**src/rtl/usb_bit_destuff_rx_pkg.sv**
```systemverilog
// Shared types and constants for the USB receive bit destuffer.
package usb_rx_pkg;

  typedef enum logic {
    HUNT = 1'b0,
    DATA = 1'b1
  } rx_state_t;

  localparam logic [7:0]          SYNC_PAT  = 8'b0111_1110;
  localparam int unsigned         ONES_W    = 3;
  localparam logic [ONES_W-1:0]   STUFF_RUN = 3'd6;

endpackage

```
**src/rtl/usb_bit_destuff_rx_if.sv**
```systemverilog
// Serial-in / parallel-out bundle of the USB receive bit destuffer.
interface usb_bit_destuff_rx_if #(
  parameter int unsigned DATA_W = 16
);
  logic              serial_in;
  logic              serial_valid;
  logic [DATA_W-1:0] data_out;
  logic              data_valid;
  logic              sync_detect;
  logic              stuff_err;
  logic              frame_done;
  logic              busy;

  modport master (
    output serial_in, serial_valid,
    input  data_out, data_valid, sync_detect, stuff_err, frame_done, busy
  );

  modport slave (
    input  serial_in, serial_valid,
    output data_out, data_valid, sync_detect, stuff_err, frame_done, busy
  );
endinterface

```
**src/rtl/usb_bit_destuff_rx_nrzi.sv**
```systemverilog
// NRZI line decoder: 1 when the line holds its previous sampled level.
// Only built when USB_RX_NRZI_DECODE_EN is defined.
`ifdef USB_RX_NRZI_DECODE_EN
module usb_nrzi_decoder (
  input  logic clk,
  input  logic rst,
  input  logic line_in,
  input  logic line_valid,
  output logic bit_out
);
  logic prev_level;

  // Idle J level is 1, so the first sampled bit decodes against 1.
  always_ff @(posedge clk or negedge rst) begin
    if (!rst) begin
      prev_level <= 1'b1;
    end else if (line_valid) begin
      prev_level <= line_in;
    end
  end

  assign bit_out = (line_in == prev_level);
endmodule
`endif

```
**src/rtl/usb_bit_destuff_rx.sv**
```systemverilog
// USB receive path: SYNC hunt, zero-bit destuffing and LSB-first word assembly.
// Optional NRZI front end when USB_RX_NRZI_DECODE_EN is defined.
module usb_bit_destuff_rx
  import usb_rx_pkg::*;
#(
  parameter int unsigned DATA_W          = 16,
  parameter int unsigned WORDS_PER_FRAME = 4
) (
  input  logic                 clk,
  input  logic                 rst,
  input  logic                 STUFF_OPER_rx,
  usb_bit_destuff_rx_if.slave  bus
);
  localparam int unsigned IDX_W  = (DATA_W > 1) ? $clog2(DATA_W) : 1;
  localparam int unsigned WCNT_W = $clog2(WORDS_PER_FRAME + 1);
  localparam logic [IDX_W-1:0]  LAST_IDX  = IDX_W'(DATA_W - 1);
  localparam logic [WCNT_W-1:0] LAST_WORD = WCNT_W'(WORDS_PER_FRAME - 1);

  rx_state_t         state;
  logic [6:0]        hunt;
  logic [ONES_W-1:0] ones_cnt;
  logic [ONES_W-1:0] ones_next;
  logic [IDX_W-1:0]  bit_idx;
  logic [WCNT_W-1:0] word_cnt;
  logic [DATA_W-1:0] word;
  logic [DATA_W-1:0] word_next;
  logic [DATA_W-1:0] data_out_q;
  logic              data_valid_q;
  logic              sync_detect_q;
  logic              stuff_err_q;
  logic              frame_done_q;
  logic              rx_bit;
  logic              stuff_pos;

`ifdef USB_RX_NRZI_DECODE_EN
  usb_nrzi_decoder u_nrzi (
    .clk        (clk),
    .rst        (rst),
    .line_in    (bus.serial_in),
    .line_valid (bus.serial_valid),
    .bit_out    (rx_bit)
  );
`else
  assign rx_bit = bus.serial_in;
`endif

  always_comb begin
    ones_next = '0;
    if (rx_bit) begin
      ones_next = (ones_cnt == STUFF_RUN) ? STUFF_RUN : ones_cnt + 1'b1;
    end
  end

  // Word including the current bit, so the completing edge can load data_out.
  always_comb begin
    word_next          = word;
    word_next[bit_idx] = rx_bit;
  end

  assign stuff_pos = STUFF_OPER_rx && (ones_cnt == STUFF_RUN);

  always_ff @(posedge clk or negedge rst) begin
    if (!rst) begin
      state         <= HUNT;
      hunt          <= '0;
      ones_cnt      <= '0;
      bit_idx       <= '0;
      word_cnt      <= '0;
      word          <= '0;
      data_out_q    <= '0;
      data_valid_q  <= 1'b0;
      sync_detect_q <= 1'b0;
      stuff_err_q   <= 1'b0;
      frame_done_q  <= 1'b0;
    end else begin
      data_valid_q  <= 1'b0;
      sync_detect_q <= 1'b0;
      stuff_err_q   <= 1'b0;
      frame_done_q  <= 1'b0;
      if (bus.serial_valid) begin
        case (state)
          HUNT: begin
            if ({hunt, rx_bit} == SYNC_PAT) begin
              sync_detect_q <= 1'b1;
              state         <= DATA;
              hunt          <= '0;
              ones_cnt      <= '0;
              bit_idx       <= '0;
              word_cnt      <= '0;
            end else begin
              hunt <= {hunt[5:0], rx_bit};
            end
          end
          DATA: begin
            if (stuff_pos) begin
              if (rx_bit) begin
                stuff_err_q <= 1'b1;
                state       <= HUNT;
                ones_cnt    <= '0;
                bit_idx     <= '0;
                word_cnt    <= '0;
                word        <= '0;
              end else begin
                ones_cnt <= '0;
              end
            end else begin
              word     <= word_next;
              ones_cnt <= ones_next;
              if (bit_idx == LAST_IDX) begin
                bit_idx      <= '0;
                data_out_q   <= word_next;
                data_valid_q <= 1'b1;
                if (word_cnt == LAST_WORD) begin
                  frame_done_q <= 1'b1;
                  state        <= HUNT;
                  ones_cnt     <= '0;
                  word_cnt     <= '0;
                end else begin
                  word_cnt <= word_cnt + 1'b1;
                end
              end else begin
                bit_idx <= bit_idx + 1'b1;
              end
            end
          end
          default: state <= HUNT;
        endcase
      end
    end
  end

  assign bus.data_out    = data_out_q;
  assign bus.data_valid  = data_valid_q;
  assign bus.sync_detect = sync_detect_q;
  assign bus.stuff_err   = stuff_err_q;
  assign bus.frame_done  = frame_done_q;
  assign bus.busy        = (state == DATA);
endmodule

```
**src/flat_wrapper.sv**
```systemverilog
// flat-port wrapper written by rule: the top's interface ports become plain ports
module usb_bit_destuff_rx_flat import usb_rx_pkg::*;
#(
  parameter int unsigned DATA_W          = 16,
  parameter int unsigned WORDS_PER_FRAME = 4
)
  (clk, rst, STUFF_OPER_rx, bus_serial_in, bus_serial_valid, bus_data_out, bus_data_valid, bus_sync_detect, bus_stuff_err, bus_frame_done, bus_busy);
  usb_bit_destuff_rx_if #(.DATA_W(DATA_W)) bus_i ();
  input  logic clk;
  input  logic rst;
  input  logic STUFF_OPER_rx;
  input wire logic [$bits(bus_i.serial_in)-1:0] bus_serial_in;
  input wire logic [$bits(bus_i.serial_valid)-1:0] bus_serial_valid;
  output wire logic [$bits(bus_i.data_out)-1:0] bus_data_out;
  output wire logic [$bits(bus_i.data_valid)-1:0] bus_data_valid;
  output wire logic [$bits(bus_i.sync_detect)-1:0] bus_sync_detect;
  output wire logic [$bits(bus_i.stuff_err)-1:0] bus_stuff_err;
  output wire logic [$bits(bus_i.frame_done)-1:0] bus_frame_done;
  output wire logic [$bits(bus_i.busy)-1:0] bus_busy;
  assign bus_i.serial_in = bus_serial_in;
  assign bus_i.serial_valid = bus_serial_valid;
  assign bus_data_out = bus_i.data_out;
  assign bus_data_valid = bus_i.data_valid;
  assign bus_sync_detect = bus_i.sync_detect;
  assign bus_stuff_err = bus_i.stuff_err;
  assign bus_frame_done = bus_i.frame_done;
  assign bus_busy = bus_i.busy;
  usb_bit_destuff_rx #(.DATA_W(DATA_W), .WORDS_PER_FRAME(WORDS_PER_FRAME)) u_core (.clk(clk), .rst(rst), .STUFF_OPER_rx(STUFF_OPER_rx), .bus(bus_i));
endmodule
```
**config.mk**
```make
export PLATFORM = ihp-sg13g2
export DESIGN_NAME = usb_bit_destuff_rx_flat
export DESIGN_NICKNAME = d
export VERILOG_FILES = /design/src/rtl/usb_bit_destuff_rx_pkg.sv /design/src/rtl/usb_bit_destuff_rx_if.sv /design/src/rtl/usb_bit_destuff_rx_nrzi.sv /design/src/rtl/usb_bit_destuff_rx.sv /design/src/flat_wrapper.sv
export SDC_FILE = /design/constraint.sdc
export NUM_CORES = 1
export LEC_CHECK = 0
export ABC_AREA = 1
export BUFFER_PORTS_ARGS = -buffer_cell sg13g2_buf_2
export CORE_MARGIN = 22
export CORE_UTILIZATION = 27
export DETAILED_ROUTE_END_ITERATION = 6
export GPL_ROUTABILITY_DRIVEN = 0
export SYNTH_ARGS = -nofsm -noshare
export SYNTH_HDL_FRONTEND = slang
export SYNTH_SLANG_ARGS = --single-unit
```
**constraint.sdc**
```tcl
create_clock -name clk -period 2 [get_ports clk]
set_input_delay 0.1 -clock clk [delete_from_list [all_inputs] [get_ports clk]]
set_output_delay 0.1 -clock clk [all_outputs]
set_load 0.05 [all_outputs]
```
== Yosys cells after proc, flatten, opt, wreduce, memory -nomap -nowiden ==
Cells that the tools add are included.
Widths: inputs -> output; s select.

* Output and inout bits: 21
* Register bits: 54

* Eq/ne operators: 8
* Bitwise gates (word level): 2
* $lt $le $gt $ge: 2
* Mux-type cells: 44
* Reductions and logical operators: 8
* $add $sub $neg: 3

{| class="wikitable"
|+ Operator list
! operator !! number
|-
| $mux 16 || 2
|-
| $mux 3 || 10
|-
| $mux 1 || 21
|-
| $bwmux 16 || 1
|-
| $mux 4 || 4
|-
| $pmux 3 s2 || 2
|-
| $eq 8x7->1 const B || 1
|-
| $pmux 4 s2 || 1
|-
| $reduce_and 4->1 || 2
|-
| $mux 7 || 1
|-
| $add 3x1->3 const B || 2
|-
| $ne 3x3->1 const B || 2
|-
| $reduce_and 3->1 || 2
|-
| $lt 4x5->1 const B || 1
|-
| $add 4x1->4 const B || 1
|-
| $demux 1 s4 || 1
|-
| $eq 4x4->1 const B || 1
|-
| $ge 4x1->1 const B || 1
|-
| $reduce_and 2->1 || 2
|-
| $eq 3x2->1 const B || 1
|-
| $eq 3x3->1 const B || 1
|-
| $logic_and 1x1->1 || 2
|-
| $ne 2x1->1 const B || 1
|-
| $ne 2x2->1 const B || 1
|-
| other kinds (2) || 3
|}

== Logic depth before layout (Yosys ltp) ==
Gate-level depths: netlist of the first run.

* Depth after elaboration: 7
* Gate-level depth with buffers: 9
* Gate-level depth less buffers: 9

== Worst setup path after synthesis of the first run ==
Ideal clock, no wire load.

* Path kind: register to register
* From: reg u_core.state (netlist: u_core.bus.busy)
* To: reg u_core.state (netlist: u_core.bus.busy)
* Cell stages (with the launch flop): 8
* Slack: 0.931 ns
* Buffers on the path: 1
* Arrival time: 0.942 ns
* Clock period less this slack: 1.069 ns
* Cells stage by stage: dfrbpq_1 nand2_2 inv_1 nand2_1 nor2b_2 inv_2 buf_4 a22oi_1

* Longest elaborated chain between the ends: 2

{| class="wikitable"
|+ Ends and longest elaborated chain
! what !! RTL line !! RTL
|-
| start, declared || usb_bit_destuff_rx.sv:19 || <nowiki>rx_state_t state;</nowiki>
|-
| start signal, assigned || usb_bit_destuff_rx.sv:64 || <nowiki>state <= HUNT;</nowiki>
|-
| start signal, assigned || usb_bit_destuff_rx.sv:85 || <nowiki>state <= DATA;</nowiki>
|-
| start signal, assigned || usb_bit_destuff_rx.sv:98 || <nowiki>state <= HUNT;</nowiki>
|-
| $not 1->1 || usb_bit_destuff_rx.sv:81 || <nowiki>case (state)</nowiki>
|-
| $pmux 1 s2 (*) || usb_bit_destuff_rx.sv:81 ||
|}

Mark *: on every way between the ends. The rest lies on a longest branch, timed or not.
A chain may end at the register's enable or synchronous reset.

== Worst setup path after layout of the first run ==
* From: reg u_core.bit_idx[2]
* To: reg u_core.data_out_q[14] (netlist: u_core.bus.data_out[14])

* Longest elaborated chain between the ends: 5

{| class="wikitable"
|+ Ends and longest elaborated chain
! what !! RTL line !! RTL
|-
| start, declared || usb_bit_destuff_rx.sv:23 || <nowiki>logic [IDX_W-1:0] bit_idx;</nowiki>
|-
| start signal, assigned || usb_bit_destuff_rx.sv:122 || <nowiki>bit_idx <= bit_idx + 1'b1;</nowiki>
|-
| $lt 4x5->1 (implied by the code) / $ge 4x1->1 (equally long branches) || usb_bit_destuff_rx.sv:57 || <nowiki>word_next[bit_idx] = rx_bit;</nowiki>
|-
| $logic_and 1x1->1 (implied by the code) || usb_bit_destuff_rx.sv:57 ||
|-
| $mux 1 (implied by the code) || usb_bit_destuff_rx.sv:57 ||
|-
| $demux 1 s4 || usb_bit_destuff_rx.sv:57 ||
|-
| $bwmux 16 || usb_bit_destuff_rx.sv:57 ||
|-
| end signal, assigned || usb_bit_destuff_rx.sv:111 || <nowiki>data_out_q <= word_next;</nowiki>
|-
| end, declared || usb_bit_destuff_rx.sv:27 || <nowiki>logic [DATA_W-1:0] data_out_q;</nowiki>
|}

Several ways; a longest one is shown, not always the timed one.

==> parameters.txt, run 1 <==
Parameter                              Value

Detailed routing
  Routed wire per std cell    22.1 um
  Count of antenna-violating nets left after detailed routing    0
  Via density per instance    5.91
  Via count of the routed design    2055
  Post-Route WL    7690 um
  Iteration-0 DRC count of the detailed router    99
  Remaining DRCs    0
  Detailed Routing Iterations Pass 1    4

Global routing
  First-pass GRT wire length    12600 um
  Total gr overflow    0
  Maximum number of pins on one net before global-route repair    9
  Combined global-route utilization of all metal layers    3.61%
  Antenna violations before repair    0
  Number of global-route vias before repair    2048

Logic synthesis
  Avg Synthesized Cell Area    15.5 um2
  Instance count of the mapped netlist    298
  Cell types with the largest area share after synthesis    sg13g2_dfrbpq_1 56%, sg13g2_nand2_1 13%, sg13g2_o21ai_1 11%
  Post-synthesis instance area    0.00461 mm2
  Area share of the largest cell type after synthesis    56.3%
  Top flip-flop cell by instance count after synthesis    sg13g2_dfrbpq_1
  Sequential share of the synthesized area    56.3%
  Yosys Warn Count    1
  Number of library cell types mapped by synthesis    25
  Yosys reg bits    53
  Synth area leader    sg13g2_dfrbpq_1
  Syn Nets    303

Run
  Reported max-cap violation count    0

Timing
  Number of endpoints failing setup at the final stage    0
  Number of max-slew violations in the final report    0
  Post-layout min period    1150 ps
  Max-fanout violation count    0
  Final period utilization    57.3%
  Unrepaired setup endpoints after global routing    no
  Worst clock skew    7.88 ps
  Hold Fails Final Rpt    0
  Worst-case setup margin in the final layout    854 ps
  Worst rel slew slack    90.7%
  Achievable frequency    873 MHz
  Slew @ Worst Pin    234 ps
  Setup TNS    0 ps

CTS
  Clock insertion delay at the later pin of the skew report    240 ps
  Number of buffers created by CTS    9
  Hold Buf Count CTS    0
  Gates resized, CTS repair    0
  TritonCTS clock tree    done
  Root cell of the clock tree    sg13g2_buf_4
  Buffer count from post-CTS setup fixing    0
  Clock edge transition at the registers on the reported setup and hold paths    50 ps
  Maximum root-to-sink buffer count    2
  Clock tree sinks    53
  Number of H-tree levels    3

Layout
  Relative area change from synthesis to final layout    9.95%
  Fill cell count    1126
  Share of layout cells above drive strength 1    14.4%
  Seq. cell area    0.00260 mm2
  Multi-input gate area in the final layout    0.00176 mm2
  NumNets Final    352
  Post-Layout Inst Area    0.00507 mm2
  Ant diodes    0

Placed design
  Worst slack after detailed placement    863 ps
  I/O Buffers    25
  Post-DP Area    0.00493 mm2
  Hpwl dp    6020 um

Die
  Count of pins on the block boundary    26
  Starting density of the core    27.5%
  Y dimension of the die    175 um
  Horiz. Die Dim    175 um
  Placeable core region    0.0168 mm2
  Number of tap cells inserted    0
  FP Rows    34
  Die Outline Area    0.0305 mm2

Pwr
  Tot Pwr    3.34 mW
  Leakage power total    749 nW
  Worst ir drop on vdd    6.76 mV
  Power per cell area    659 mW/mm2

Status
  Result of the run    complete, no violations

Critical path
  Worst Reg-to-Reg Cells    7
  Classification of the worst setup path    flop to flop
  Data arrival at the endpoint of the critical path    1260 ps
  CP Capture Type    flop
  Data required time of the critical path    2110 ps
  Kind of launch point of the worst setup path    flop
  CP Max Fanout    8
  FF-to-FF setup slack    850 ps

Hold path
  Worst hold path class    input pin to async pin
power breakdown:
part	switching (mW)	internal, mW
combinational	0.594	0.293
clock	0.223	0.170
sequential	0.146	1.92
registers in the layout (all words and copies together) (netlist names), 3 cells and up:
register and flops:
u_core.word_cnt 3, u_core.ones_cnt 3, u_core.bit_idx 4, u_core.bus.data_out 16
u_core.word 15, u_core.hunt 7
layer usage:
metal   global-route usage (%)  vias to the layer above  wire length [um]
Metal3                    5.67                       26              3400
Metal1                       -                     1106                 -
Metal4                       0                        0                98
Metal2                    9.18                      923              4190
Metal5                       0                        -                 0
worst max-delay path: stages, from the launching register on:
cell             delay [ps]
sg13g2_dfrbpq_1         260
sg13g2_nand2_1          110
sg13g2_nor2_2           100
sg13g2_inv_2             60
sg13g2_buf_1            140
sg13g2_buf_1            160
sg13g2_o21ai_1          120
sg13g2_o21ai_1           70
path summary, 6_finish.rpt:
kind                                   startpoint                       to
max                             u_core.bit_idx[2]  u_core.bus.data_out[14]
min                                           rst        u_core.bit_idx[0]
max reg2reg                     u_core.bit_idx[2]  u_core.bus.data_out[14]
min reg2reg                u_core.bus.data_out[2]   u_core.bus.data_out[2]
max in group asynchronous                     rst          u_core.word[12]
min in group clk                    bus_serial_in           u_core.hunt[0]
through the flow:
stage / utilization, % / hold WS, ps / instances
final: 30.2 / 69.1 / 348
after global placement: 29.4 / 286 / 336
after global routing: 30.2 / 63.8 / 348
after floorplan: - / 197 / 298
after CTS: 30.2 / 71.2 / 348
after detailed placement: 29.4 / 289 / 336
logic make-up after synthesis:
kind of cell | after synthesis | share of synthesized area, %
simple gates | 131 | 22.6
xor+xnor | 3 | 0.944
buf+inv | 41 | 5.58
mux | 4 | 1.57
compound gates | 66 | 13.0
flops | 53 | 56.3
Yosys cell counts, types with 2 or more instances:
| cell type | instances |
|---|---|
| sg13g2_nor2_1 | 15 |
| sg13g2_nand3b_1 | 2 |
| sg13g2_dfrbpq_1 | 53 |
| sg13g2_o21ai_1 | 56 |
| sg13g2_nor2b_1 | 4 |
| sg13g2_mux2_1 | 4 |
| sg13g2_inv_2 | 3 |
| sg13g2_nor2_2 | 4 |
| sg13g2_a21oi_1 | 9 |
| sg13g2_nand3_1 | 12 |
| sg13g2_nand2_2 | 6 |
| sg13g2_buf_2 | 2 |
| sg13g2_xnor2_1 | 2 |
| sg13g2_buf_1 | 4 |
| sg13g2_inv_1 | 30 |
| sg13g2_nand2_1 | 83 |
placed cells by master (no fill, tap or decap):
cell,instances
sg13g2_dfrbpq_1,53
sg13g2_inv_4,1
sg13g2_mux2_1,4
sg13g2_and2_1,1
sg13g2_xor2_1,1
sg13g2_nand3_1,12
sg13g2_xnor2_1,2
sg13g2_nor2b_1,4
sg13g2_nand2_2,6
sg13g2_nor2_2,4
sg13g2_nor4_1,1
sg13g2_nand4_1,1
sg13g2_nand3b_1,2
sg13g2_buf_4,9
sg13g2_a22oi_1,1
sg13g2_nor2b_2,1
sg13g2_nand2_1,83
sg13g2_nand2b_1,1
sg13g2_inv_2,3
sg13g2_buf_2,26
sg13g2_nor2_1,15
sg13g2_o21ai_1,56
sg13g2_buf_1,19
sg13g2_inv_1,33
sg13g2_a21oi_1,9
cell type report:
cell class                      count  share of cell area, %
Sequential cell                    53                   51.2
Inverter                           34                   3.86
Multi-Input combinational cell    204                   34.7
Timing Repair Buffer               45                   7.37
Clock buffer                        9                   2.58
Clock inverter                      3                  0.322
Note: power is estimated with default switching activity, not from simulation.
==> run 2: changes to the inputs <==
clock period = 0.95 ns   (was 2 ns; I/O delays follow)
==> run 2 against run 1 <==
  * First-iteration DRC count stayed put
  * Largest cell class unchanged
  * Clock-buffer cell count is 4 higher
  * Non-clock buffer count is 36 higher
  * Worst hold slack worse by 47 ps
  * Highest routed layer unchanged
  * Register-to-register slack worse by 840 ps
==> parameters.txt, run 2 (synthesis results as in run 1) <==
Parameter                              Value

Detailed routing
  Detailed Routing Iterations Pass 1    4 (unchanged)
  Iteration-0 DRC count of the detailed router    99 (unchanged)
  Remaining DRCs    0 (unchanged)
  Routed wire per std cell    22.7 um (+2.8%)
  Count of antenna-violating nets left after detailed routing    0 (unchanged)
  Via count of the routed design    2184 (+6.3%)
  Via density per instance    5.63 (-4.7%)
  Post-Route WL    8820 um (+15%)

Die
  Die Outline Area    0.0305 mm2 (unchanged)
  FP Rows    34 (unchanged)
  Horiz. Die Dim    175 um (unchanged)
  Number of tap cells inserted    0 (unchanged)
  Placeable core region    0.0168 mm2 (unchanged)
  Starting density of the core    27.5% (unchanged)
  Count of pins on the block boundary    26 (unchanged)
  Y dimension of the die    175 um (unchanged)

Global routing
  Maximum number of pins on one net before global-route repair    9 (unchanged)
  Number of global-route vias before repair    2248 (+9.8%)
  Antenna violations before repair    0 (unchanged)
  Combined global-route utilization of all metal layers    3.93% (+0.32 points)
  First-pass GRT wire length    13700 um (+9.2%)
  Total gr overflow    0 (unchanged)

Layout
  Ant diodes    0 (unchanged)
  Share of layout cells above drive strength 1    31.4% (+17 points)
  Number of cells in the finished layout apart from fillers    388 (+11%)
  Number of flip-flops under the largest register name    16 (unchanged)
  Relative area change from synthesis to final layout    24.7%
  Leading cell type in the layout, fill and taps excluded    sg13g2_nand2_1
  NumNets Final    388 (+10%)
  Highest-count cells in the layout ignoring fill and taps    59 x sg13g2_nand2_1, 56 x sg13g2_o21ai_1, 41 x sg13g2_dfrbpq_1, 39 x sg13g2_buf_2, 36 x sg13g2_buf_1

Timing
  Post-layout min period    935 ps (-211 ps)
  Max-fanout violation count    0 (unchanged)
  Worst-case setup margin in the final layout    14.8 ps (-839 ps)
  Final period utilization    98.4% (+41 points)
  Number of max-slew violations in the final report    0 (unchanged)
  Post-Route Hold Slack    22.1 ps (-47.0 ps)
  Number of endpoints failing setup at the final stage    0 (unchanged)
  Setup TNS    0 ps (unchanged)
  Unrepaired setup endpoints after global routing    yes
  Slew @ Worst Pin    244 ps (+10.0 ps)
  Achievable frequency    1070 MHz (+23%)
  Worst rel slew slack    90.3% (-0.40 points)
  Hold Fails Final Rpt    0 (unchanged)
  Worst clock skew    4.79 ps (-3.09 ps)

Hold path
  Worst hold path class    input pin to flop
  Min-delay src    bus_serial_in
  Cell depth of the worst hold path    3

CTS
  Number of H-tree levels    3 (unchanged)
  Clock tree sinks    53 (unchanged)
  TritonCTS clock tree    done
  Clock edge transition at the registers on the reported setup and hold paths    50 ps (about the same)
  Maximum root-to-sink buffer count    2 (unchanged)
  Root cell of the clock tree    sg13g2_buf_4
  Number of buffers created by CTS    9 (unchanged)
  Hold Buf Count CTS    0 (unchanged)
  Clock insertion delay at the later pin of the skew report    240 ps (about the same)

Critical path
  Data required time of the critical path    1070 ps (-1040 ps)
  FF-to-FF setup slack    10 ps (-840 ps)
  Kind of launch point of the worst setup path    flop
  Data arrival at the endpoint of the critical path    1060 ps (-200 ps)
  CP Max Fanout    3 (-5)
  Source of the worst register-to-register timing path    u_core.ones_cnt[0]
  Classification of the worst setup path    flop to flop
  CP Capture Type    flop
  Worst Reg-to-Reg Cells    10 (+3)
  Critical path launch point    u_core.ones_cnt[0]

Placed design
  I/O Buffers    25 (unchanged)
  Hpwl dp    6540 um (+8.6%)
  Count of placed standard cells including taps    359 (+6.8%)
  Worst slack after detailed placement    -37.1 ps (-900 ps)

Status
  Result of the run    complete, no violations

Pwr
  Worst ir drop on vdd    19.0 mV (+180%)
  Power per cell area    1330 mW/mm2 (+100%)
  Leakage power total    718 nW (-4.1%)
  Tot Pwr    7.65 mW (+130%)

Run
  Reported max-cap violation count    0 (unchanged)
## run 2: changes by cell type in the layout (fill, tap and decap cells not counted), sizes merged
cell	previous run	this run
buf	54	94
## run 2: routing by layer
metal / GRT usage [%] / routed length (um) / vias up
Metal5: 0 / 0 / -
Metal4: 0 / 60 / 0
Metal3: 6.39 / 3840 / 20
Metal2: 9.70 / 4910 / 982
Metal1: - / - / 1182
## run 2: report_power, final
group	switching, mW	total, mW	internal, mW
sequential	0.324	4.39	4.07
combinational	1.46	2.36	0.905
clock	0.486	0.893	0.406
## run 2: critical path: stages (launching register included)
cell and delay, ps:
sg13g2_dfrbpq_2 200, sg13g2_inv_4 30, sg13g2_nand2_2 40, sg13g2_nor2_2 70, sg13g2_nor2_2 60, sg13g2_nor2b_2 80, sg13g2_nand2_2 110, sg13g2_buf_8 100
sg13g2_nand2_2 40, sg13g2_nand2_1 50, sg13g2_nand2_1 40
## run 2: final timing paths
kind	end
max	u_core.word_cnt[2]
min reg2reg	u_core.bus.data_out[7]
max reg2reg	u_core.word_cnt[2]
min	u_core.bus.stuff_err
min in group asynchronous	u_core.bit_idx[0]
max in group asynchronous	u_core.bit_idx[2]
## run 2: layout make-up
cell class                      instances  area (um2)
Fill cell                            1094       11000
Sequential cell                        53        2620
Multi-Input combinational cell        204        1880
Timing Repair Buffer                   81         865
Inverter                               34         220
Clock buffer                           13         160
Clock inverter                          3        16.3
## run 2: through the flow
stage | cell area (um2) | utilization [%]
3_3_place_gp | 5190 | 30.9
2_1_floorplan | 4620 | -
4_1_cts | 5410 | 32.2
3_5_place_dp | 5190 | 30.9
5_1_grt | 5760 | 34.3
6_report | 5760 | 34.3
## run 2: timing repair
item,CTS,global route
gates resized for setup,8,62
pin swaps,1,22
setup buffers,1,12
setup endpoints to repair,24,48
==> run 3: changes to the inputs <==
SETUP_SLACK_MARGIN = 0.4   (was unset)
SKIP_LAST_GASP = 1   (was unset)
==> run 3 against run 2 <==
  * The flow now finishes with violations (negative setup slack)
  * Worst hold slack better by 29 ps
  * Final cell count is 14% higher
  * Maximum frequency is 6.0% lower
  * Via count is 9.7% higher
  * Clock power is 0.4% higher
  * Setup slack worse by 60 ps
  * Total power is 11% higher
  * Sequential share of layout area is 5.5 points lower
  * Non-clock buffer count is 55 higher
  * Critical endpoint unchanged
  * Largest cell class unchanged
  * Highest routed layer is now Metal5
==> parameters.txt, run 3 (synthesis results as in run 1) <==
Parameter                              Value

Status
  Result of the run    finished, violations left
  Violations in the final reports    negative setup slack

Timing
  Final period utilization    105% (+6.3 points)
  Achievable frequency    1010 MHz (-6.0%)
  Hold Fails Final Rpt    0 (unchanged)
  Unrepaired setup endpoints after global routing    yes
  Slew @ Worst Pin    235 ps (-9.34 ps)
  Worst rel slew slack    90.6% (+0.37 points)
  Worst clock skew    7.13 ps (+2.34 ps)
  Worst-case setup margin in the final layout    -45.0 ps (-59.7 ps)
  Post-Route Hold Slack    51.3 ps (+29.2 ps)
  Max-fanout violation count    0 (unchanged)
  Number of endpoints failing setup at the final stage    15 (+15)
  Setup TNS    -307 ps (-307 ps)
  Number of max-slew violations in the final report    0 (unchanged)
  Post-layout min period    995 ps (+59.7 ps)

Placed design
  Count of placed standard cells including taps    372 (+3.6%)
  Hpwl dp    6550 um (+0.11%)
  Worst slack after detailed placement    -17.1 ps (+20.0 ps)
  Post-DP Area    0.00533 mm2 (+2.7%)
  I/O Buffers    25 (unchanged)

Layout
  Number of flip-flops under the largest register name    16 (unchanged)
  Fill cell count    1067 (-2.5%)
  Ant diodes    0 (unchanged)
  Seq. cell area    0.00264 mm2 (+0.97%)
  Multi-input gate area in the final layout    0.00196 mm2 (+4.4%)
  Relative area change from synthesis to final layout    43.1%
  Post-route core utilization    39.3% (+5.0 points)
  Share of layout cells above drive strength 1    36.8% (+5.4 points)
  NumNets Final    443 (+14%)
  Highest-count cells in the layout ignoring fill and taps    90 x sg13g2_buf_1, 56 x sg13g2_o21ai_1, 47 x sg13g2_nand2_2, 42 x sg13g2_nand2_1, 32 x sg13g2_buf_8
  Post-Layout Inst Area    0.00660 mm2 (+15%)
  Number of cells in the finished layout apart from fillers    443 (+14%)
  Leading cell type in the layout, fill and taps excluded    sg13g2_buf_1

Pwr
  Leakage power total    680 nW (-5.4%)
  Worst ir drop on vdd    8.66 mV (-55%)
  Tot Pwr    8.45 mW (+11%)
  Power per cell area    1280 mW/mm2 (-3.7%)

Global routing
  Antenna violations before repair    0 (unchanged)
  Combined global-route utilization of all metal layers    4.44% (+0.51 points)
  Number of global-route vias before repair    2460 (+9.4%)
  First-pass GRT wire length    15200 um (+11%)
  Total gr overflow    0 (unchanged)
  Maximum number of pins on one net before global-route repair    9 (unchanged)

Critical path
  CP most frequent cell    sg13g2_nand2_2
  Data arrival at the endpoint of the critical path    1120 ps (+60 ps)
  Cell breakdown of the critical path    inv_4 -> nand2_2 -> nor2_2 -> nor2_2 -> nor2b_2 -> nand2_2 -> buf_1 -> nand2_2 -> nand2_2 -> nand2_2
  Kind of launch point of the worst setup path    flop
  Crit path largest cell delay    210 ps (about the same)
  CP Max Fanout    4 (+1)
  Classification of the worst setup path    flop to flop
  Number of buffer and inverter instances along the worst setup path    2 (unchanged)
  Data required time of the critical path    1080 ps (about the same)
  Kind of cell with the highest combined delay on the critical path    simple AND/OR/NAND/NOR gates
  Library cell contributing the largest single delay on the critical path    sg13g2_dfrbpq_2
  CP Capture Type    flop

Die
  Die Outline Area    0.0305 mm2 (unchanged)
  Count of pins on the block boundary    26 (unchanged)
  FP Rows    34 (unchanged)
  Starting density of the core    27.5% (unchanged)
  Horiz. Die Dim    175 um (unchanged)
  Y dimension of the die    175 um (unchanged)
  Placeable core region    0.0168 mm2 (unchanged)
  Number of tap cells inserted    0 (unchanged)

CTS
  TritonCTS clock tree    done
  Root cell of the clock tree    sg13g2_buf_4
  Maximum root-to-sink buffer count    2 (unchanged)
  Clock tree sinks    53 (unchanged)
  Clock edge transition at the registers on the reported setup and hold paths    50 ps (about the same)
  Number of buffers created by CTS    9 (unchanged)
  Number of H-tree levels    3 (unchanged)
  Clock insertion delay at the later pin of the skew report    240 ps (about the same)

Run
  Reported max-cap violation count    0 (unchanged)

Detailed routing
  Post-Route WL    9630 um (+9.3%)
  Via count of the routed design    2395 (+9.7%)
  Routed wire per std cell    21.7 um (-4.3%)
  Remaining DRCs    0 (unchanged)
  Detailed Routing Iterations Pass 1    4 (unchanged)
  Iteration-0 DRC count of the detailed router    101 (+2.0%)
  Count of antenna-violating nets left after detailed routing    0 (unchanged)
  Via density per instance    5.41 (-4.0%)

Hold path
  Worst hold path class    input pin to async pin
run 3: final cells by class:
class	count	area share (%)
clock inverters	3	0.247
flip-flops and latches	53	40.0
clock buffers	13	2.42
multi-input cells	204	29.7
repair buffers	136	24.3
inverters	34	3.33
run 3: repair_timing:
action | in CTS | in global routing
resized for setup | 122 | 23
setup endpoints to repair | 74 | 74
hold buffers | 0 | 0
endpoints found under the hold margin | 0 | 0
setup buffers | 45 | 10
pin swaps | 33 | 30
run 3: report_power, final:
| group | internal [mW] | switching [mW] |
|---|---|---|
| Clock | 0.406 | 0.491 |
| Combinational | 1.44 | 1.68 |
| Sequential | 4.10 | 0.330 |
run 3: worst paths after layout:
path                                    start                       to  slack, ps  cells past startpoint
setup / recovery           u_core.ones_cnt[0]       u_core.word_cnt[2]        -40                     10
hold / removal                            rst           u_core.word[4]         50                      1
setup reg to reg           u_core.ones_cnt[0]       u_core.word_cnt[2]        -40                     10
hold reg to reg               u_core.word[10]          u_core.word[10]        300                      2
max in group asynchronous                 rst    u_core.bus.data_valid        560                      3
min in group clk                bus_serial_in  u_core.bus.data_out[15]         90                      4
run 3: per-layer routing:
metal | GRT usage [%] | vias up | routed length (um)
Metal4 | 0.0594 | 2 | 422
Metal5 | 0 | - | 1
Metal1 | - | 1294 | -
Metal2 | 11.6 | 1034 | 5400
Metal3 | 6.70 | 65 | 3820
